This run uses the ASAP7 PDK with modified .lib files. The gates' delay, capacitance and power values were changed, so the results differ from those of the original ASAP7. The other PDK files (.lef, .gds, wire RC) are unchanged.

**src/rtl/risc_multicycle_sequencer.sv**
```systemverilog
// Multi-cycle control sequencer for the 16-bit RISC datapath: fetch, decode, execute,
// data-memory access and writeback, with illegal-opcode and memory-timeout traps.
// Optional performance counters are enabled by defining RISC_SEQ_PERF_EN.
module risc_multicycle_sequencer #(
  parameter int unsigned MEM_TIMEOUT = 15,
  parameter int unsigned TO_W        = 4
) (
  input  logic        i_clk,
  input  logic        i_rst,
  input  logic [15:0] i_instr,
  output logic        o_imem_req,
  input  logic        i_imem_ack,
  output logic        o_dmem_req,
  output logic        o_dmem_we,
  input  logic        i_dmem_ack,
  input  logic        i_zero,
  output logic        o_ir_load,
  output logic        o_pc_inc,
  output logic        o_pc_branch,
  output logic        o_pc_jump,
  output logic        o_reg_wr,
  output logic        o_mem_to_reg,
  output logic [2:0]  o_state,
  output logic        o_trap,
  output logic [1:0]  o_trap_cause
`ifdef RISC_SEQ_PERF_EN
  ,
  output logic [31:0] o_cycle_cnt,
  output logic [31:0] o_retire_cnt
`endif
);

  typedef enum logic [2:0] {
    StFetch  = 3'd0,
    StDecode = 3'd1,
    StExec   = 3'd2,
    StMem    = 3'd3,
    StWb     = 3'd4,
    StTrap   = 3'd7
  } state_e;

  localparam logic [3:0] OpLw  = 4'd0;
  localparam logic [3:0] OpSw  = 4'd1;
  localparam logic [3:0] OpBeq = 4'd11;
  localparam logic [3:0] OpBne = 4'd12;
  localparam logic [3:0] OpJmp = 4'd13;

  localparam bit             TimeoutEn = (MEM_TIMEOUT != 0);
  localparam logic [TO_W-1:0] ToLast   = TO_W'((MEM_TIMEOUT == 0) ? 0 : MEM_TIMEOUT - 1);

  state_e          state_q, state_d;
  logic [3:0]      op_q, op_d;
  logic [TO_W-1:0] to_cnt_q, to_cnt_d;
  logic            trap_q, trap_d;
  logic [1:0]      cause_q, cause_d;
  logic            to_expired;

  logic unused_instr;
  assign unused_instr = ^i_instr[11:0];

  assign to_expired = TimeoutEn && (to_cnt_q == ToLast);

  // State register
  always_ff @(posedge i_clk) begin
    if (i_rst) begin
      state_q  <= StFetch;
      op_q     <= 4'd0;
      to_cnt_q <= '0;
      trap_q   <= 1'b0;
      cause_q  <= 2'b00;
    end else begin
      state_q  <= state_d;
      op_q     <= op_d;
      to_cnt_q <= to_cnt_d;
      trap_q   <= trap_d;
      cause_q  <= cause_d;
    end
  end

  // Next-state logic
  always_comb begin
    state_d = state_q;
    op_d    = op_q;
    trap_d  = trap_q;
    cause_d = cause_q;
    unique case (state_q)
      StFetch: begin
        if (i_imem_ack) begin
          state_d = StDecode;
          op_d    = i_instr[15:12];
        end else if (to_expired) begin
          state_d = StTrap;
          trap_d  = 1'b1;
          cause_d = 2'b10;
        end
      end
      StDecode: begin
        if (op_q >= 4'd14) begin
          state_d = StTrap;
          trap_d  = 1'b1;
          cause_d = 2'b01;
        end else begin
          state_d = StExec;
        end
      end
      StExec: begin
        if (op_q == OpLw || op_q == OpSw) begin
          state_d = StMem;
        end else if (op_q == OpBeq || op_q == OpBne || op_q == OpJmp) begin
          state_d = StFetch;
        end else begin
          state_d = StWb;
        end
      end
      StMem: begin
        if (i_dmem_ack) begin
          state_d = (op_q == OpSw) ? StFetch : StWb;
        end else if (to_expired) begin
          state_d = StTrap;
          trap_d  = 1'b1;
          cause_d = 2'b11;
        end
      end
      StWb:    state_d = StFetch;
      StTrap:  state_d = StTrap;
      default: state_d = StFetch;
    endcase

    // Count only while waiting in a request state; any transition restarts the count.
    if (state_d == state_q && (state_q == StFetch || state_q == StMem)) begin
      to_cnt_d = to_cnt_q + TO_W'(1);
    end else begin
      to_cnt_d = '0;
    end
  end

  // Output decode
  always_comb begin
    o_imem_req   = 1'b0;
    o_dmem_req   = 1'b0;
    o_dmem_we    = 1'b0;
    o_ir_load    = 1'b0;
    o_pc_inc     = 1'b0;
    o_pc_branch  = 1'b0;
    o_pc_jump    = 1'b0;
    o_reg_wr     = 1'b0;
    o_mem_to_reg = 1'b0;
    o_state      = 3'd0;
    o_trap       = 1'b0;
    o_trap_cause = 2'b00;
    if (!i_rst) begin
      o_state      = state_q;
      o_trap       = trap_q;
      o_trap_cause = cause_q;
      unique case (state_q)
        StFetch: begin
          o_imem_req = 1'b1;
          o_ir_load  = i_imem_ack;
        end
        StExec: begin
          if (op_q == OpJmp) begin
            o_pc_jump = 1'b1;
          end else if (op_q == OpBeq) begin
            o_pc_branch = i_zero;
            o_pc_inc    = ~i_zero;
          end else if (op_q == OpBne) begin
            o_pc_branch = ~i_zero;
            o_pc_inc    = i_zero;
          end
        end
        StMem: begin
          o_dmem_req = 1'b1;
          o_dmem_we  = (op_q == OpSw);
          o_pc_inc   = i_dmem_ack && (op_q == OpSw);
        end
        StWb: begin
          o_reg_wr     = 1'b1;
          o_pc_inc     = 1'b1;
          o_mem_to_reg = (op_q == OpLw);
        end
        default: ;
      endcase
    end
  end

`ifdef RISC_SEQ_PERF_EN
  logic [31:0] cycle_cnt_q, cycle_cnt_d;
  logic [31:0] retire_cnt_q, retire_cnt_d;

  always_comb begin
    cycle_cnt_d  = cycle_cnt_q + ((state_q != StTrap) ? 32'd1 : 32'd0);
    retire_cnt_d = retire_cnt_q + ((o_pc_inc | o_pc_branch | o_pc_jump) ? 32'd1 : 32'd0);
  end

  always_ff @(posedge i_clk) begin
    if (i_rst) begin
      cycle_cnt_q  <= 32'd0;
      retire_cnt_q <= 32'd0;
    end else begin
      cycle_cnt_q  <= cycle_cnt_d;
      retire_cnt_q <= retire_cnt_d;
    end
  end

  assign o_cycle_cnt  = cycle_cnt_q;
  assign o_retire_cnt = retire_cnt_q;
`endif

endmodule

```
**config.mk**
```make
export PLATFORM = asap7
export DESIGN_NAME = risc_multicycle_sequencer
export DESIGN_NICKNAME = d
export VERILOG_FILES = /design/src/rtl/risc_multicycle_sequencer.sv
export SDC_FILE = /design/constraint.sdc
export NUM_CORES = 1
export LEC_CHECK = 0
export BUFFER_PORTS_ARGS = -buffer_cell BUFx2_ASAP7_75t_R
export CORE_AREA = 0.5 0.5 6 6.2
export CORNER = TC
export DETAILED_ROUTE_END_ITERATION = 8
export DIE_AREA = 0 0 6.5 6.7
export PLACE_DENSITY = 0.74
export SLEW_MARGIN = 20
export SYNTH_ARGS = -nofsm -noshare
export SYNTH_HDL_FRONTEND = slang
export SYNTH_SLANG_ARGS = --single-unit
export TC_NLDM_LIB_FILES = /design/modified/asap7sc7p5t_AO_RVT_TT_nldm_211120.lib /design/modified/asap7sc7p5t_INVBUF_RVT_TT_nldm_220122.lib /design/modified/asap7sc7p5t_OA_RVT_TT_nldm_211120.lib /design/modified/asap7sc7p5t_SIMPLE_RVT_TT_nldm_211120.lib /design/modified/asap7sc7p5t_SEQ_RVT_TT_nldm_220123.lib
```
**constraint.sdc**
```tcl
# times in ps, capacitances in fF
create_clock -name i_clk -period 250 [get_ports i_clk]
set_clock_uncertainty 15 [all_clocks]
set_input_delay 25 -clock i_clk [delete_from_list [all_inputs] [get_ports i_clk]]
set_output_delay 25 -clock i_clk [all_outputs]
set_load 2 [all_outputs]
```
**asap7_excerpts/config.mk**
```make
# Excerpt of asap7/config.mk
# A value set with ?= is a default, which the design's own settings replace.
export DONT_USE_CELLS          = *x1p*_ASAP7* *xp*_ASAP7*
export DONT_USE_CELLS          += SDF* ICG*
export IO_PLACER_H             ?= M4
export IO_PLACER_V             ?= M5
export MIN_ROUTING_LAYER       ?= M2
export MIN_CLK_ROUTING_LAYER   ?= M4
export MAX_ROUTING_LAYER       ?= M7
```
**asap7_excerpts/tech.lef**
```lef
# Excerpt of asap7/lef/asap7_tech_1x_201209.lef
LAYER M1
  TYPE ROUTING ;
  DIRECTION VERTICAL ;
  PITCH 0.036 ;
  WIDTH 0.018 ;
END M1
LAYER M2
  TYPE ROUTING ;
  DIRECTION HORIZONTAL ;
  WIDTH 0.018 ;
  PITCH 0.045 0.036 ;
END M2
LAYER M3
  TYPE ROUTING ;
  DIRECTION VERTICAL ;
  PITCH 0.036 ;
  WIDTH 0.018 ;
END M3
LAYER M4
  TYPE ROUTING ;
  DIRECTION HORIZONTAL ;
  PITCH 0.048 ;
  WIDTH 0.024 ;
END M4
LAYER M5
  TYPE ROUTING ;
  DIRECTION VERTICAL ;
  PITCH 0.048 ;
  WIDTH 0.024 ;
END M5
LAYER M6
  TYPE ROUTING ;
  DIRECTION HORIZONTAL ;
  PITCH 0.064 ;
  WIDTH 0.032 ;
END M6
LAYER M7
  TYPE ROUTING ;
  DIRECTION VERTICAL ;
  PITCH 0.064 ;
  WIDTH 0.032 ;
  TYPE ROUTING ;
  DIRECTION VERTICAL ;
END M7
# Excerpt of asap7/lef/asap7sc7p5t_28_R_1x_220121a.lef
SITE asap7sc7p5t
  CLASS CORE ;
  SIZE 0.054 BY 0.270 ;
END asap7sc7p5t
```
**asap7_excerpts/setRC.tcl**
```tcl
# Excerpt of asap7/setRC.tcl
# kohm/um and fF/um, for estimates until the routed wires are extracted.
set_layer_rc -layer M2 -resistance 4.62311E-02 -capacitance 1.84542E-01
set_layer_rc -layer M3 -resistance 3.63251E-02 -capacitance 1.53955E-01
set_layer_rc -layer M4 -resistance 2.03083E-02 -capacitance 1.89434E-01
set_layer_rc -layer M5 -resistance 1.93005E-02 -capacitance 1.71593E-01
set_layer_rc -layer M6 -resistance 1.18619E-02 -capacitance 1.76146E-01
set_layer_rc -layer M7 -resistance 1.25311E-02 -capacitance 1.47030E-01
set_wire_rc -signal -resistance 3.23151E-02 -capacitance 1.73323E-01
set_wire_rc -clock -resistance 5.13971E-02 -capacitance 1.44549E-01
```
**asap7_excerpts/modified/cells.lib**
```liberty
/* modified .lib (not the original values) */
/* An excerpt, not the whole library; the values are the modified ones that the flow read. It holds,
   for a selection of cell families, the type with the most instances after synthesis (run 1). It
   also covers part of the worst setup path after synthesis (run 1). Some of that path's arcs have
   their delay table, with only the index points near the path's slews and loads. Of an arc's
   conditions, only those that set its delay on the path are kept. The other tables are samples, cut
   to their first index points. Units and nominal conditions, the same in each file, are given once.
   Other cells, attributes and tables are omitted. */
/* /design/modified/asap7sc7p5t_AO_RVT_TT_nldm_211120.lib (modified) */
library (asap7sc7p5t_AO_RVT_TT_nldm_211120) {
  delay_model : table_lookup;
  capacitive_load_unit (1,ff);
  leakage_power_unit : "1pW";
  time_unit : "1ps";
  voltage_unit : "1V";
  input_threshold_pct_fall : 50;
  input_threshold_pct_rise : 50;
  nom_voltage : 0.7;
  output_threshold_pct_fall : 50;
  output_threshold_pct_rise : 50;
  slew_lower_threshold_pct_fall : 10;
  slew_lower_threshold_pct_rise : 10;
  slew_upper_threshold_pct_fall : 90;
  slew_upper_threshold_pct_rise : 90;
  lu_table_template (delay_template_7x7_x1) {
    variable_1 : input_net_transition;
    variable_2 : total_output_net_capacitance;
  }
  cell (AO21x1_ASAP7_75t_R) {
    area : 0.08748;
    leakage_power () {
      value : 222.039;
    }
    pin (Y) {
      direction : output;
      function : "(A1 * A2) + (B)";
      timing () {
        related_pin : "B";
        timing_sense : positive_unate;
        timing_type : combinational;
        when : "(!A1 * A2)";
        cell_fall (delay_template_7x7_x1) {
          index_1 ("5, 10, 20");
          index_2 ("1.44, 2.88");
          values ( \
            "15.0326, 18.3506", \
            "15.8192, 19.1352", \
            "17.4186, 20.7401" \
          );
        }
      }
    }
    pin (A1) {
      direction : input;
      capacitance : 0.656109;
      rise_capacitance : 0.656109;
      fall_capacitance : 0.646025;
    }
    pin (A2) {
      direction : input;
      capacitance : 0.672624;
      rise_capacitance : 0.672624;
      fall_capacitance : 0.67214;
    }
    pin (B) {
      direction : input;
      capacitance : 0.67347;
      rise_capacitance : 0.666122;
      fall_capacitance : 0.67347;
    }
  }
}
/* /design/modified/asap7sc7p5t_INVBUF_RVT_TT_nldm_220122.lib (modified) */
library (asap7sc7p5t_INVBUF_RVT_TT_nldm_211120) {
  lu_table_template (delay_template_7x7_x1) {
    variable_1 : input_net_transition;
    variable_2 : total_output_net_capacitance;
  }
  cell (BUFx6f_ASAP7_75t_R) {
    area : 0.1458;
    leakage_power () {
      value : 605.723;
    }
    pin (Y) {
      direction : output;
      function : "A";
      timing () {
        related_pin : "A";
        timing_sense : positive_unate;
        timing_type : combinational;
        cell_fall (delay_template_7x7_x1) {
          index_1 ("5, 10, 20, 40");
          index_2 ("5.76, 11.52, 23.04");
          values ( \
            "13.5782, 16.3981, 21.4315", \
            "14.9521, 17.7777, 22.8188", \
            "17.6092, 20.435, 25.4641", \
            "22.2017, 25.1257, 30.1961" \
          );
        }
      }
    }
    pin (A) {
      direction : input;
      capacitance : 1.28707;
      rise_capacitance : 1.28581;
      fall_capacitance : 1.28707;
    }
  }
  cell (INVx1_ASAP7_75t_R) {
    area : 0.04374;
    leakage_power () {
      value : 117.154;
    }
    pin (Y) {
      direction : output;
      function : "!A";
      timing () {
        related_pin : "A";
        timing_sense : negative_unate;
        timing_type : combinational;
        cell_rise (delay_template_7x7_x1) {
          index_1 ("5, 10");
          index_2 ("0.72, 1.44");
          values ( \
            "4.3515, 6.19999", \
            "5.4806, 7.31802" \
          );
        }
      }
    }
    pin (A) {
      direction : input;
      capacitance : 0.613729;
      rise_capacitance : 0.613729;
      fall_capacitance : 0.613451;
    }
  }
}
/* /design/modified/asap7sc7p5t_OA_RVT_TT_nldm_211120.lib (modified) */
library (asap7sc7p5t_OA_RVT_TT_nldm_211120) {
  lu_table_template (delay_template_7x7_x1) {
    variable_1 : input_net_transition;
    variable_2 : total_output_net_capacitance;
  }
  power_lut_template (power_template_7x7_x1) {
    variable_1 : input_transition_time;
    variable_2 : total_output_net_capacitance;
  }
  cell (OA211x2_ASAP7_75t_R) {
    area : 0.11664;
    leakage_power () {
      value : 202.811;
    }
    pin (Y) {
      direction : output;
      function : "(A1 * B * C) + (A2 * B * C)";
      timing () {
        related_pin : "A2";
        timing_sense : positive_unate;
        timing_type : combinational;
        cell_rise (delay_template_7x7_x1) {
          index_1 ("10, 20");
          index_2 ("1.44, 2.88");
          values ( \
            "18.5911, 21.4462", \
            "20.6935, 23.5701" \
          );
        }
      }
      internal_power () {
        related_pin : "C";
        when : "(!A1 * A2 * B)";
        rise_power (power_template_7x7_x1) {
          index_1 ("5, 10, 20");
          index_2 ("1.44, 2.88");
          values ( \
            "0.162381, 0.167715", \
            "0.160681, 0.166135", \
            "0.159469, 0.164505" \
          );
        }
      }
    }
    pin (A1) {
      direction : input;
      capacitance : 0.522258;
      rise_capacitance : 0.516942;
      fall_capacitance : 0.522258;
    }
    pin (A2) {
      direction : input;
      capacitance : 0.553092;
      rise_capacitance : 0.552817;
      fall_capacitance : 0.553092;
    }
    pin (B) {
      direction : input;
      capacitance : 0.421379;
      rise_capacitance : 0.421379;
      fall_capacitance : 0.414677;
    }
    pin (C) {
      direction : input;
      capacitance : 0.432766;
      rise_capacitance : 0.432766;
      fall_capacitance : 0.423566;
    }
  }
}
/* /design/modified/asap7sc7p5t_SIMPLE_RVT_TT_nldm_211120.lib (modified) */
library (asap7sc7p5t_SIMPLE_RVT_TT_nldm_211120) {
  lu_table_template (delay_template_7x7_x1) {
    variable_1 : input_net_transition;
    variable_2 : total_output_net_capacitance;
  }
  power_lut_template (power_template_7x7_x1) {
    variable_1 : input_transition_time;
    variable_2 : total_output_net_capacitance;
  }
  cell (AND3x1_ASAP7_75t_R) {
    area : 0.08748;
    leakage_power () {
      value : 177.338;
    }
    pin (Y) {
      direction : output;
      function : "(A * B * C)";
      internal_power () {
        related_pin : "C";
        rise_power (power_template_7x7_x1) {
          index_1 ("5, 10, 20");
          index_2 ("0.72, 1.44, 2.88");
          values ( \
            "0.113457, 0.118406, 0.123725", \
            "0.109726, 0.114448, 0.1198", \
            "0.104226, 0.10851, 0.111168" \
          );
        }
      }
    }
    pin (A) {
      direction : input;
      capacitance : 0.566165;
      rise_capacitance : 0.565538;
      fall_capacitance : 0.566165;
    }
    pin (B) {
      direction : input;
      capacitance : 0.530894;
      rise_capacitance : 0.530894;
      fall_capacitance : 0.519457;
    }
    pin (C) {
      direction : input;
      capacitance : 0.530198;
      rise_capacitance : 0.530198;
      fall_capacitance : 0.517706;
    }
  }
  cell (AND3x2_ASAP7_75t_R) {
    area : 0.10206;
    pin (Y) {
      direction : output;
      function : "(A * B * C)";
      timing () {
        related_pin : "B";
        timing_sense : positive_unate;
        timing_type : combinational;
        cell_fall (delay_template_7x7_x1) {
          index_1 ("5, 10");
          index_2 ("1.44, 2.88");
          values ( \
            "8.81676, 10.3437", \
            "9.80044, 11.2711" \
          );
        }
      }
    }
    pin (A) {
      direction : input;
      capacitance : 0.56684;
      rise_capacitance : 0.565599;
      fall_capacitance : 0.56684;
    }
    pin (B) {
      direction : input;
      capacitance : 0.528773;
      rise_capacitance : 0.528773;
      fall_capacitance : 0.517794;
    }
    pin (C) {
      direction : input;
      capacitance : 0.560749;
      rise_capacitance : 0.560749;
      fall_capacitance : 0.548991;
    }
  }
  cell (NAND2x1_ASAP7_75t_R) {
    area : 0.08748;
    leakage_power () {
      value : 130.467;
    }
    pin (Y) {
      direction : output;
      function : "(!A) + (!B)";
      timing () {
        related_pin : "A";
        timing_sense : negative_unate;
        timing_type : combinational;
        cell_rise (delay_template_7x7_x1) {
          index_1 ("10, 20, 40");
          index_2 ("0.72, 1.44, 2.88");
          values ( \
            "6.7718, 8.48624, 11.7131", \
            "8.82039, 10.5025, 13.7693", \
            "11.9456, 14.1794, 18.0013" \
          );
        }
      }
    }
    pin (A) {
      direction : input;
      capacitance : 1.12881;
      rise_capacitance : 1.12881;
      fall_capacitance : 1.08753;
    }
    pin (B) {
      direction : input;
      capacitance : 1.12898;
      rise_capacitance : 1.12728;
      fall_capacitance : 1.12898;
    }
  }
  cell (NOR2x1_ASAP7_75t_R) {
    area : 0.08748;
    leakage_power () {
      value : 121.453;
    }
    pin (Y) {
      direction : output;
      function : "(!A * !B)";
      timing () {
        related_pin : "A";
        timing_sense : negative_unate;
        timing_type : combinational;
        cell_rise (delay_template_7x7_x1) {
          index_1 ("5, 10, 20");
          index_2 ("0.72, 1.44");
          values ( \
            "6.45732, 8.40936", \
            "7.50346, 9.4709", \
            "9.16443, 11.3537" \
          );
        }
      }
    }
    pin (A) {
      direction : input;
      capacitance : 0.86117;
      rise_capacitance : 0.828819;
      fall_capacitance : 0.86117;
    }
    pin (B) {
      direction : input;
      capacitance : 0.874775;
      rise_capacitance : 0.874775;
      fall_capacitance : 0.872651;
    }
  }
  cell (OR3x1_ASAP7_75t_R) {
    area : 0.08748;
    leakage_power () {
      value : 135.338;
    }
    pin (Y) {
      direction : output;
      function : "(A) + (B) + (C)";
      timing () {
        related_pin : "A";
        timing_sense : positive_unate;
        timing_type : combinational;
        cell_rise (delay_template_7x7_x1) {
          index_1 ("5, 10, 20");
          index_2 ("0.72, 1.44, 2.88");
          values ( \
            "7.31759, 9.00075, 12.1994", \
            "8.23922, 9.9192, 13.1229", \
            "9.82047, 11.5045, 14.7117" \
          );
        }
      }
    }
    pin (A) {
      direction : input;
      capacitance : 0.473207;
      rise_capacitance : 0.473207;
      fall_capacitance : 0.47153;
    }
    pin (B) {
      direction : input;
      capacitance : 0.44245;
      rise_capacitance : 0.433394;
      fall_capacitance : 0.44245;
    }
    pin (C) {
      direction : input;
      capacitance : 0.442678;
      rise_capacitance : 0.432778;
      fall_capacitance : 0.442678;
    }
  }
  cell (XNOR2x2_ASAP7_75t_R) {
    area : 0.16038;
    leakage_power () {
      value : 454.151;
    }
    pin (Y) {
      direction : output;
      function : "(A * B) + (!A * !B)";
      timing () {
        related_pin : "A";
        timing_sense : positive_unate;
        timing_type : combinational;
        when : "B";
        cell_rise (delay_template_7x7_x1) {
          index_1 ("5, 10, 20");
          index_2 ("1.44, 2.88");
          values ( \
            "12.7361, 14.8855", \
            "13.4077, 15.5568", \
            "14.7152, 16.8572" \
          );
        }
      }
    }
    pin (A) {
      direction : input;
      capacitance : 0.972655;
      rise_capacitance : 0.968393;
      fall_capacitance : 0.972655;
    }
    pin (B) {
      direction : input;
      capacitance : 0.940348;
      rise_capacitance : 0.940348;
      fall_capacitance : 0.83577;
    }
  }
}
/* /design/modified/asap7sc7p5t_SEQ_RVT_TT_nldm_220123.lib (modified) */
library (asap7sc7p5t_SEQ_RVT_TT_nldm_220123) {
  lu_table_template (delay_template_7x7) {
    variable_1 : input_net_transition;
    variable_2 : total_output_net_capacitance;
  }
  power_lut_template (passive_power_template_7x1) {
    variable_1 : input_transition_time;
  }
  cell (DFFHQNx1_ASAP7_75t_R) {
    area : 0.2916;
    leakage_power () {
      value : 259.603;
    }
    pin (QN) {
      direction : output;
      function : "IQN";
      timing () {
        related_pin : "CLK";
        timing_sense : non_unate;
        timing_type : rising_edge;
        cell_fall (delay_template_7x7) {
          index_1 ("5, 10, 20");
          index_2 ("0.72, 1.44");
          values ( \
            "42.6727, 47.5914", \
            "44.3072, 49.2245", \
            "47.3823, 52.301" \
          );
        }
      }
    }
    pin (CLK) {
      direction : input;
      capacitance : 0.517462;
      rise_capacitance : 0.517169;
      fall_capacitance : 0.517462;
      internal_power () {
        when : "(!D * !QN)";
        fall_power (passive_power_template_7x1) {
          index_1 ("5, 10");
          values ( \
            "0.671389, 0.667374" \
          );
        }
      }
    }
    pin (D) {
      direction : input;
      capacitance : 0.609116;
      rise_capacitance : 0.609116;
      fall_capacitance : 0.60572;
    }
    ff (IQN,IQNN) {
      clocked_on : "CLK";
      next_state : "!D";
    }
  }
}
```
The following results are with the modified .lib, not the original.
* Use of the excerpt's cells after synthesis (run 1)
Instances and area:
- INVx1 | number 19, area 0.831 um2
- DFFHQNx1 | number 14, area 4.082 um2
- AND3x1 | number 13, area 1.137 um2
- NOR2x1 | number 9, area 0.787 um2
- OA211x2 | number 8, area 0.933 um2
- AO21x1 | number 8, area 0.700 um2
- OR3x1 | number 5, area 0.437 um2
- BUFx6f | number 4, area 0.583 um2
- NAND2x1 | number 2, area 0.175 um2
- XNOR2x2 | number 1, area 0.160 um2
- AND3x2 | number 1, area 0.102 um2
- other types (16) | number 42, area 4.622 um2
- all cells | number 126, area 14.551 um2

* Worst setup path after synthesis (run 1), arc by arc
No wires, ideal clock.
Launch: path type reg2reg, clock arrival at the launching flip-flop 0.0 ps
Arc by arc:
- DFFHQNx1 | arc CLK -> QN, transitions rise -> fall, input transition 0.0 ps, load 1.29 fF, arc delay 44.9 ps
- BUFx6f | arc A -> Y, transitions fall -> fall, input transition 22.2 ps, load 7.33 fF, arc delay 18.9 ps
- AND3x2 | arc B -> Y, transitions fall -> fall, input transition 9.9 ps, load 1.29 fF, arc delay 9.6 ps
- BUFx6f | arc A -> Y, transitions fall -> fall, input transition 4.4 ps, load 6.87 fF, arc delay 14.0 ps
- AO32x1 | arc B1 -> Y, transitions fall -> fall, input transition 9.4 ps, load 0.67 fF, arc delay 18.4 ps
- AO21x1 | arc B -> Y, transitions fall -> fall, input transition 7.4 ps, load 1.73 fF, arc delay 16.1 ps
- NAND2x1 | arc A -> Y, transitions fall -> rise, input transition 10.3 ps, load 2.72 fF, arc delay 11.4 ps
- OA211x2 | arc A2 -> Y, transitions rise -> rise, input transition 17.1 ps, load 0.61 fF, arc delay 18.4 ps
At the end point: data arrival time 151.7 ps, data required time 220.5 ps, setup slack 68.8 ps

The following results are with the modified .lib, not the original.
==> run_results.csv, run 1 <==
group,metric,value,unit
routing,drt-total-wl,263,µm
synthesis,ys_seq_elements,14,
timing,holdWs,2.21,ps
cts,cts_buffers,3,
layout,area_delta_synth_final,19.3,%
synthesis,synthDistinctLibCells,27,
global_routing,grt_pass1_wl,445,µm
power_and_ir_drop,powerDensity,11300,nW/µm²
cts,clk_pin_slew_worst_paths,20,ps
layout,layout.nets,175,
setup_path,crit_arrival,199,ps
setup_path,critPathKind,"reg -> out",
timing,fin_crit_sh,95.7,%
cts,cts-root-buf,"BUFx2",
routing,post_drt_wl_per_cell,1.37,µm
setup_path,cp_slowest_cell,"DFFHQNx1",
synthesis,synth_most_common_cell,"INVx1",
floorplan,die_w,6.50,µm
timing,finalCriticalPeriod,239,ps
layout,fill_cells,162,
setup_path,crit_path_end_kind,"output pin",
routing,vias,1227,
setup_path,critPathLaunchType,"flop",
synthesis,yosysTopAreaCell,"DFFHQNx1",
setup_path,cp_max_fo,8,
timing,hold_violations,0,
power_and_ir_drop,irDropWorstVdd,4610,µV
hold_path,hp-class,"in -> reg",
cts,cts_hold_buf,5,
timing,max_slew_margin,83.6,%
place,place.gp.congestion,0.477,
cts,cts-resized-gates,0,
synthesis,ys.flop_type,"DFFHQNx1",
global_routing,grt_usage,7.99,%
setup_path,path_cells,"NOR2x1, AND3x1, AO32x1, OA21x2, BUFx2",
timing,setup_violations,0,
timing,max_slew.worst_pin.slew,52.5,ps
timing,tns,0,ps
layout,layout-drive-gt1-share,36.2,%
synthesis,synth.area.top_cells,"DFFHQNx1 28%, AND3x1 7.8%, OA211x2 6.4%, AND4x1 6.3%, INVx1 5.7%",
synthesis,syn_inst,126,
timing,final-max-slew-violation-count,0,
setup_path,required,210,ps
layout,antennaDiodeCount,0,
synthesis,ys_seq_area_share,28.1,%
routing,drt_iter0_drc,22,
floorplan,core_area,29.5,µm²
cts,cts_buffer_depth,2,
run_status,outcome,"completed",
power_and_ir_drop,finalPower,0.196,mW
synthesis,syn_area_per_cell,0.115,µm²
timing,clock.fmax,4.18,GHz
routing,drtPass1Iterations,2,
synthesis,synth_area,14.6,µm²
routing,ant_nets,0,
floorplan,fp.dieH,6.70,µm
synthesis,yosys_warnings,1,
synthesis,synth_fp_nets,147,
synthesis,async_flop_share,0,%
cts,clock_latency,32,ps
floorplan,initial_utilization,49.4,%
routing,via_per_inst,6.39,
place,post-dp-hpwl,201,µm
timing,rsz0062_at_grt,"false",
place,portBuffers,23,
routing,drc,0,
place,dpl.cell_count,184,
setup_path,slowest_delay,68,ps
cts,htree_levels,1,
floorplan,dieArea,43.6,µm²
layout,fin_cells,192,
global_routing,grt_max_degree,18,
power_and_ir_drop,leakagePower,22.8,nW
global_routing,grt-ovfl-total,0,
job,cap_violations,0,
global_routing,first_global_vias,1102,
synthesis,synth_common_cells,"19 x INVx1, 14 x DFFHQNx1, 13 x AND3x1, 9 x AND4x1, 9 x NOR2x1",
floorplan,pin_count,36,
cts,post-cts-setup-buffers,0,
cts,numClockSinks,14,
synthesis,synthDominantCellAreaShare,28.1,%
cts,tritoncts,"done",
floorplan,num_rows,20,
-- path summary, 6_finish.rpt --
kind	slack (ps)	end	cells after the start	startpoint
max	11	o_pc_inc	5	state_q[0]
min	2	state_q[0]	3	i_imem_ack
max reg2reg	50	cause_q[0]	6	state_q[1]
min reg2reg	33	trap_q	1	trap_q
-- layout make-up --
type	instances	area, µm²	share of cell area (%)
Timing Repair Buffer	31	2.30	13.3
Multi-Input combinational cell	85	8.76	50.5
Inverter	19	0.831	4.79
Clock buffer	3	0.219	1.26
Tap cell	40	1.17	6.72
Sequential cell	14	4.08	23.5
-- per-layer routing --
layer  routed length (µm)  track usage [%]  vias up  share of wire [%]
M7                      0                0        -                  0
M6                      0                0        0                  0
M5                     10             3.19        0                3.8
M4                     19             2.43       19                7.2
M3                    133             16.3       74                 51
M2                    100             17.2      632                 38
M1                      -                -      502                  -
-- kinds of logic after synthesis --
group / count (synthesis) / share of synthesized area, %
flops: 14 / 28.1
simple gates: 52 / 33.3
buf+inv: 27 / 11.7
compound gates: 31 / 24.7
xor+xnor: 2 / 2.20
-- registers in the layout (all words and copies together), names as in the netlist --
| name | cells |
|---|---|
| cause_q | 2 |
| to_cnt_q | 4 |
| trap_q | 1 |
| op_q | 4 |
| state_q | 3 |
-- layout by cell type, fill, tap and decap left out --
| cell type | instances |
|---|---|
| BUFx2 | 31 |
| INVx1 | 19 |
| AO22x1 | 1 |
| NOR2x1 | 9 |
| XOR2x2 | 1 |
| NAND2x1 | 2 |
| AO21x1 | 8 |
| OAI21x1 | 2 |
| AOI22x1 | 1 |
| DFFHQNx1 | 14 |
| AND3x1 | 13 |
| OR3x1 | 5 |
| OAI22x1 | 1 |
| XNOR2x2 | 1 |
| AOI21x1 | 3 |
| OA211x2 | 8 |
| AND2x2 | 5 |
| OR4x1 | 3 |
| OA21x2 | 2 |
| AOI221x1 | 2 |
| BUFx3 | 3 |
| AND3x2 | 1 |
| AND4x1 | 9 |
| AO32x1 | 3 |
| OR2x2 | 3 |
| NAND3x1 | 1 |
| OR5x1 | 1 |
-- worst max-delay path: cells and delay by family (launching register included) --
family	cells	cell delay, ps
flip-flops	1	68
AND/OR/NAND/NOR	2	47
AO/OA/AOI/OAI	2	36
buffers and inverters	1	15
-- power by group --
group	leakage, nW	switching, mW	total (mW)	internal, mW
clock	0.303	0.0220	0.0366	0.0146
combinational	19.0	0.0314	0.0648	0.0334
sequential	3.53	0.00723	0.0946	0.0874
-- through the flow --
stage | worst slack [ps] | instance area [µm²] | utilization, %
after floorplan | 68.8 | 14.6 | -
after global placement | 49.5 | 16.8 | 57.0
after detailed placement | 49.5 | 16.8 | 57.0
after CTS | 11.2 | 17.4 | 59.0
after global routing | 3.64 | 17.4 | 59.0
final | 10.8 | 17.4 | 59.0
(Power assumes the default switching activity.)
==> run 2: changes to the inputs <==
- ABC_AREA: unset -> 1
- CORE_AREA: 0.5 0.5 6 6.2 -> 0.5 0.5 6.2 6.4
- DIE_AREA: 0 0 6.5 6.7 -> 0 0 6.7 6.9
- PLACE_DENSITY: 0.74 -> 0.76
The following results are with the modified .lib, not the original.
==> run_results.csv, run 2 <==
group,metric,value,unit
timing,worst_slack,9.63,ps
timing,clock.fmax,4.16,GHz
routing,post_drt_wl_per_cell,1.20,µm
layout,area_delta_synth_final,18.1,%
timing,finalCriticalPeriod,240,ps
routing,drt_iter0_drc,14,
hold_path,worst_hold_path.num_cells,5,
routing,via_per_inst,5.51,
layout,layout-drive-gt1-share,45.7,%
cts,cts-root-buf,"BUFx2",
timing,tns,0,ps
timing,setup_violations,0,
timing,max_slew.worst_pin.slew,90.3,ps
cts,cts_buffer_depth,2,
global_routing,grt_usage,7.30,%
routing,drc,0,
synthesis,ys.flop_type,"DFFHQNx1",
synthesis,synth.area.top_cells,"DFFHQNx1 25%, NAND2x1 10%, NOR2x1 9.1%, OA21x2 5.0%, NOR2x2 4.5%",
global_routing,first_global_vias,1144,
layout,fin_cells,206,
routing,vias,1136,
setup_path,reg2reg_depth,7,
synthesis,synth_most_common_cell,"NAND2x1",
setup_path,critPathLaunchType,"flop",
setup_path,required,210,ps
cts,post-cts-setup-buffers,0,
synthesis,syn_area_per_cell,0.120,µm²
power_and_ir_drop,irDropWorstVdd,6940,µV
cts,cts_buffers,3,
setup_path,cp_max_fo,7,
setup_path,crit_path_end_kind,"output pin",
layout,fill_cells,194,
synthesis,synthDistinctLibCells,28,
hold_path,worstHoldStart,"i_imem_ack",
place,post-place-ws,36.9,ps
setup_path,critPathKind,"reg -> out",
global_routing,grt-ovfl-total,0,
setup_path,regToRegSetupSlack,38,ps
floorplan,fp.dieH,6.90,µm
routing,drt-total-wl,247,µm
power_and_ir_drop,powerDensity,16600,nW/µm²
place,post-dp-hpwl,203,µm
synthesis,synth_area,16.3,µm²
global_routing,grt_pass1_wl,449,µm
setup_path,r2r-end,"to_cnt_q[3]",
global_routing,grt_max_degree,12,
synthesis,synth_common_cells,"19 x NAND2x1, 17 x NOR2x1, 14 x DFFHQNx1, 14 x INVx1",
hold_path,hold_end,"state_q[0]",
setup_path,crit_arrival,200,ps
job,cap_violations,0,
layout,final_common_cell,"BUFx2",
cts,clock_latency,32,ps
floorplan,num_rows,21,
cts,clk_pin_slew_worst_paths,22,ps
cts,tritoncts,"done",
layout,multi_input_area,10.6,µm²
place,place.gp.congestion,0.472,
floorplan,initial_utilization,51.2,%
synthesis,async_flop_share,0,%
layout,ff_latch_area,4.10,µm²
routing,drtPass1Iterations,2,
floorplan,dieArea,46.2,µm²
power_and_ir_drop,leakagePower,25.1,nW
synthesis,synth_fp_nets,157,
layout,antennaDiodeCount,0,
synthesis,yosys_warnings,1,
setup_path,timing.rr.start,"state_q[2]",
cts,htree_levels,1,
layout,reg_top3,"op_q x4, to_cnt_q x4, state_q x3",
synthesis,ys_seq_area_share,25.0,%
hold_path,hp-class,"in -> reg",
layout,layout_common_cells,"32 x BUFx2, 19 x NAND2x1, 17 x NOR2x1, 14 x INVx1, 13 x DFFHQNx1",
layout,layout.nets,186,
power_and_ir_drop,finalPower,0.319,mW
synthesis,yosysTopAreaCell,"DFFHQNx1",
place,dpl.cell_count,196,
timing,max_slew_margin,71.8,%
synthesis,synthDominantCellAreaShare,25.0,%
routing,ant_nets,0,
timing,fin_crit_sh,96.1,%
timing,hold_violations,0,
floorplan,die_w,6.70,µm
place,portBuffers,23,
floorplan,pin_count,36,
synthesis,ys_seq_elements,14,
cts,numClockSinks,14,
timing,rsz0062_at_grt,"false",
floorplan,core_area,31.8,µm²
run_status,outcome,"completed",
timing,final-max-slew-violation-count,0,
synthesis,syn_inst,136,
[run 2: cell types whose count changed after synthesis, moves of 6 or more]
| cell | delta |
|---|---|
| AND3x1 | -7 |
| AND4x1 | -9 |
| AO21x1 | -7 |
| NAND2x1 | +17 |
| NOR2x1 | +8 |
| OA211x2 | -6 |
| OA21x2 | +6 |
[run 2: area by class of cell]
cell class / instances / area share (%)
Clock buffer: 4 / 1.74
Tap cell: 42 / 6.36
Multi-Input combinational cell: 99 / 55.1
Timing Repair Buffer: 30 / 11.4
Inverter: 17 / 4.09
Sequential cell: 14 / 21.3
[run 2: cells by family after synthesis]
logic type	synth area share (%)
AND/OR/NAND/NOR	44.4
AO/OA/AOI/OAI	16.6
buffers and inverters	9.92
flip-flops	25.0
XOR/XNOR	4.02
[run 2: critical path: stages, from the launching register on]
cell and delay (ps):
DFFHQNx1 82, NOR2x2 23, AND3x2 14, AO32x1 18, OA21x2 15, BUFx2 15
[run 2: power by group]
part / switching, mW / internal [mW]
registers: 0.0198 / 0.105
clock network: 0.0235 / 0.0229
logic: 0.0755 / 0.0726
[run 2: how the worst max path moves through the flow]
| stage | start | endpoint | slack (ps) | cells past startpoint |
|---|---|---|---|---|
| 3_3_place_gp | state_q[0] | o_pc_inc | 38 | 5 |
| 5_1_grt | state_q[1] | o_pc_inc | 3 | 5 |
| 4_1_cts | state_q[1] | o_pc_inc | 9 | 5 |
| 3_5_place_dp | state_q[0] | o_pc_inc | 37 | 5 |
| 6_report | state_q[1] | o_pc_inc | 10 | 5 |
| 2_1_floorplan | state_q[2] | to_cnt_q[0] | 72 | 9 |
[run 2: repair_timing]
item,4_1_cts,5_1_grt
endpoints found under the hold margin,5,0
gates resized for setup,1,0
endpoints found under the setup margin,1,0
hold buffers,6,0
[run 2: metal layers]
| metal | wire length, µm | vias up | GRT usage (%) |
|---|---|---|---|
| M6 | 0 | 0 | 0 |
| M1 | - | 485 | - |
| M2 | 100 | 583 | 17.6 |
| M5 | 5 | 0 | 1.82 |
| M7 | 0 | - | 0 |
| M4 | 22 | 12 | 1.99 |
| M3 | 118 | 56 | 14.3 |
[run 2: through the flow]
stage | util [%] | instance area, µm² | hold WS [ps]
final | 60.5 | 19.3 | 4.84
after floorplan | - | 16.3 | 20.6
after detailed placement | 58.0 | 18.5 | 27.5
after global routing | 60.5 | 19.3 | 5.05
after CTS | 60.5 | 19.3 | 4.10
after global placement | 58.0 | 18.5 | 27.3
==> run 3: changes to the inputs <==
- RECOVER_POWER: unset -> 25
The following results are with the modified .lib, not the original.
==> run_results.csv, run 3 (synthesis results as in run 2) <==
group,metric,value,unit
layout,layout_common_cells,"32 x BUFx2, 20 x NAND2x1, 17 x NOR2x1, 14 x INVx1, 13 x DFFHQNx1",
setup_path,crit_arrival,199,ps
setup_path,regToRegSetupSlack,34,ps
timing,max_slew.worst_pin.slew,87.0,ps
setup_path,reg2reg_depth,7,
setup_path,r2r-end,"cause_q[0]",
routing,drt-total-wl,247,µm
job,cap_violations,0,
cts,post-cts-setup-buffers,0,
cts,clk_pin_slew_worst_paths,22,ps
layout,antennaDiodeCount,0,
floorplan,num_rows,21,
setup_path,cp_slowest_cell,"DFFHQNx1",
cts,clock_latency,33,ps
setup_path,path_cells,"NOR2x2, AND3x2, AO32x1, OA21x2, BUFx2",
cts,tritoncts,"done",
power_and_ir_drop,leakagePower,24.9,nW
timing,clock.fmax,4.18,GHz
timing,setup_violations,0,
routing,via_per_inst,5.52,
setup_path,cp_max_fo,7,
cts,cts_buffers,3,
routing,drc,0,
setup_path,slowest_delay,82,ps
place,place.gp.congestion,0.472,
layout,layout.nets,186,
setup_path,cp_top_family,"flip-flops",
layout,layout-drive-gt1-share,44.5,%
layout,final_common_cell,"BUFx2",
power_and_ir_drop,powerDensity,16500,nW/µm²
power_and_ir_drop,irDropWorstVdd,6820,µV
timing,final-max-slew-violation-count,0,
floorplan,initial_utilization,51.2,%
hold_path,worstHoldStart,"i_instr[15]",
floorplan,dieArea,46.2,µm²
global_routing,grt_pass1_wl,449,µm
floorplan,pin_count,36,
timing,hold_violations,0,
routing,dr_wl_m4,22,µm
hold_path,worst_hold_path.num_cells,3,
floorplan,die_w,6.70,µm
floorplan,fp.dieH,6.90,µm
setup_path,critPathLaunchType,"flop",
timing,finalCriticalPeriod,239,ps
place,portBuffers,23,
timing,rsz0062_at_grt,"false",
power_and_ir_drop,finalPower,0.315,mW
cts,htree_levels,1,
global_routing,grt_max_degree,12,
layout,area_delta_synth_final,17.0,%
hold_path,hp-class,"in -> reg",
layout,reg_top3,"op_q x4, to_cnt_q x4, state_q x3",
setup_path,required,210,ps
global_routing,grt_usage,7.30,%
routing,vias,1137,
setup_path,crit_path_end_kind,"output pin",
hold_path,hold_end,"op_q[3]",
cts,cts_buffer_depth,2,
routing,m2Wirelength,98,µm
cts,cts-root-buf,"BUFx2",
global_routing,grt-ovfl-total,0,
routing,drt_iter0_drc,10,
run_status,outcome,"completed",
routing,dr_wl_m3,120,µm
global_routing,first_global_vias,1144,
setup_path,critPathKind,"reg -> out",
setup_path,timing.rr.start,"state_q[2]",
timing,holdWs,6.94,ps
routing,post_drt_wl_per_cell,1.20,µm
routing,drtPass1Iterations,2,
timing,tns,0,ps
setup_path,crit_buf_inv,1,
place,post-dp-hpwl,203,µm
cts,numClockSinks,14,
floorplan,core_area,31.8,µm²
timing,fin_crit_sh,95.7,%
routing,ant_nets,0,
timing,max_slew_margin,72.8,%
run 3: cell types whose count changed in the layout (fill, tap and decap cells not counted):
cell / previous run / this run
NAND2x1: 19 / 20
NAND2x2: 3 / 2
AND3x1: 6 / 7
AND3x4: 1 / 0
run 3: worst max path at each step:
| stage | start | to | slack, ps | depth (start not counted) |
|---|---|---|---|---|
| global placement | state_q[0] | o_pc_inc | 38 | 5 |
| detailed placement | state_q[0] | o_pc_inc | 37 | 5 |
| global route | state_q[1] | o_pc_inc | 4 | 5 |
| CTS | state_q[1] | o_pc_inc | 9 | 5 |
| finish | state_q[1] | o_pc_inc | 11 | 5 |
| floorplan | state_q[2] | to_cnt_q[0] | 72 | 9 |
run 3: timing repair:
item / 4_1_cts / 5_1_grt
hold buffers: 6 / 0
hold endpoints to repair: 5 / 0
setup endpoints to repair: 1 / 0
resized for setup: 1 / 0
run 3: area by class of cell:
class / instances / area, µm²
fillers: 196 / 12.8
multi-input cells: 99 / 10.4
flip-flops and latches: 14 / 4.10
repair buffers: 30 / 2.20
well taps: 42 / 1.22
inverters: 17 / 0.787
clock buffers: 4 / 0.335
run 3: routing by layer:
metal  vias up  share of wire, %  GRT usage (%)
M1         485                 -              -
M2         583                40           17.6
M3          57                49           14.3
M4          12               8.9           1.99
M5           0               2.0           1.82
M6           0                 0              0
M7           -                 0              0
run 3: through the flow:
| step | cells | util (%) | setup slack [ps] | area, µm² |
|---|---|---|---|---|
| final | 206 | 59.9 | 10.8 | 19.1 |
| after global routing | 206 | 59.9 | 4.25 | 19.1 |
| after CTS | 206 | 60.5 | 8.68 | 19.3 |
| after detailed placement | 196 | 58.0 | 36.9 | 18.5 |
| after global placement | 196 | 58.0 | 37.6 | 18.5 |
| after floorplan | 136 | - | 72.2 | 16.3 |
run 3: worst min-delay path: cells and delay by family:
kind,cells,cell delay (ps)
buffers and inverters,2,23
AO/OA/AOI/OAI,1,20
run 3: report_power, final:
group	leakage [nW]	internal, mW	switching (mW)	total, mW
Sequential	3.59	0.105	0.0195	0.124
Combinational	20.8	0.0693	0.0744	0.144
Clock	0.505	0.0229	0.0237	0.0466
Total	24.9	0.197	0.118	0.315
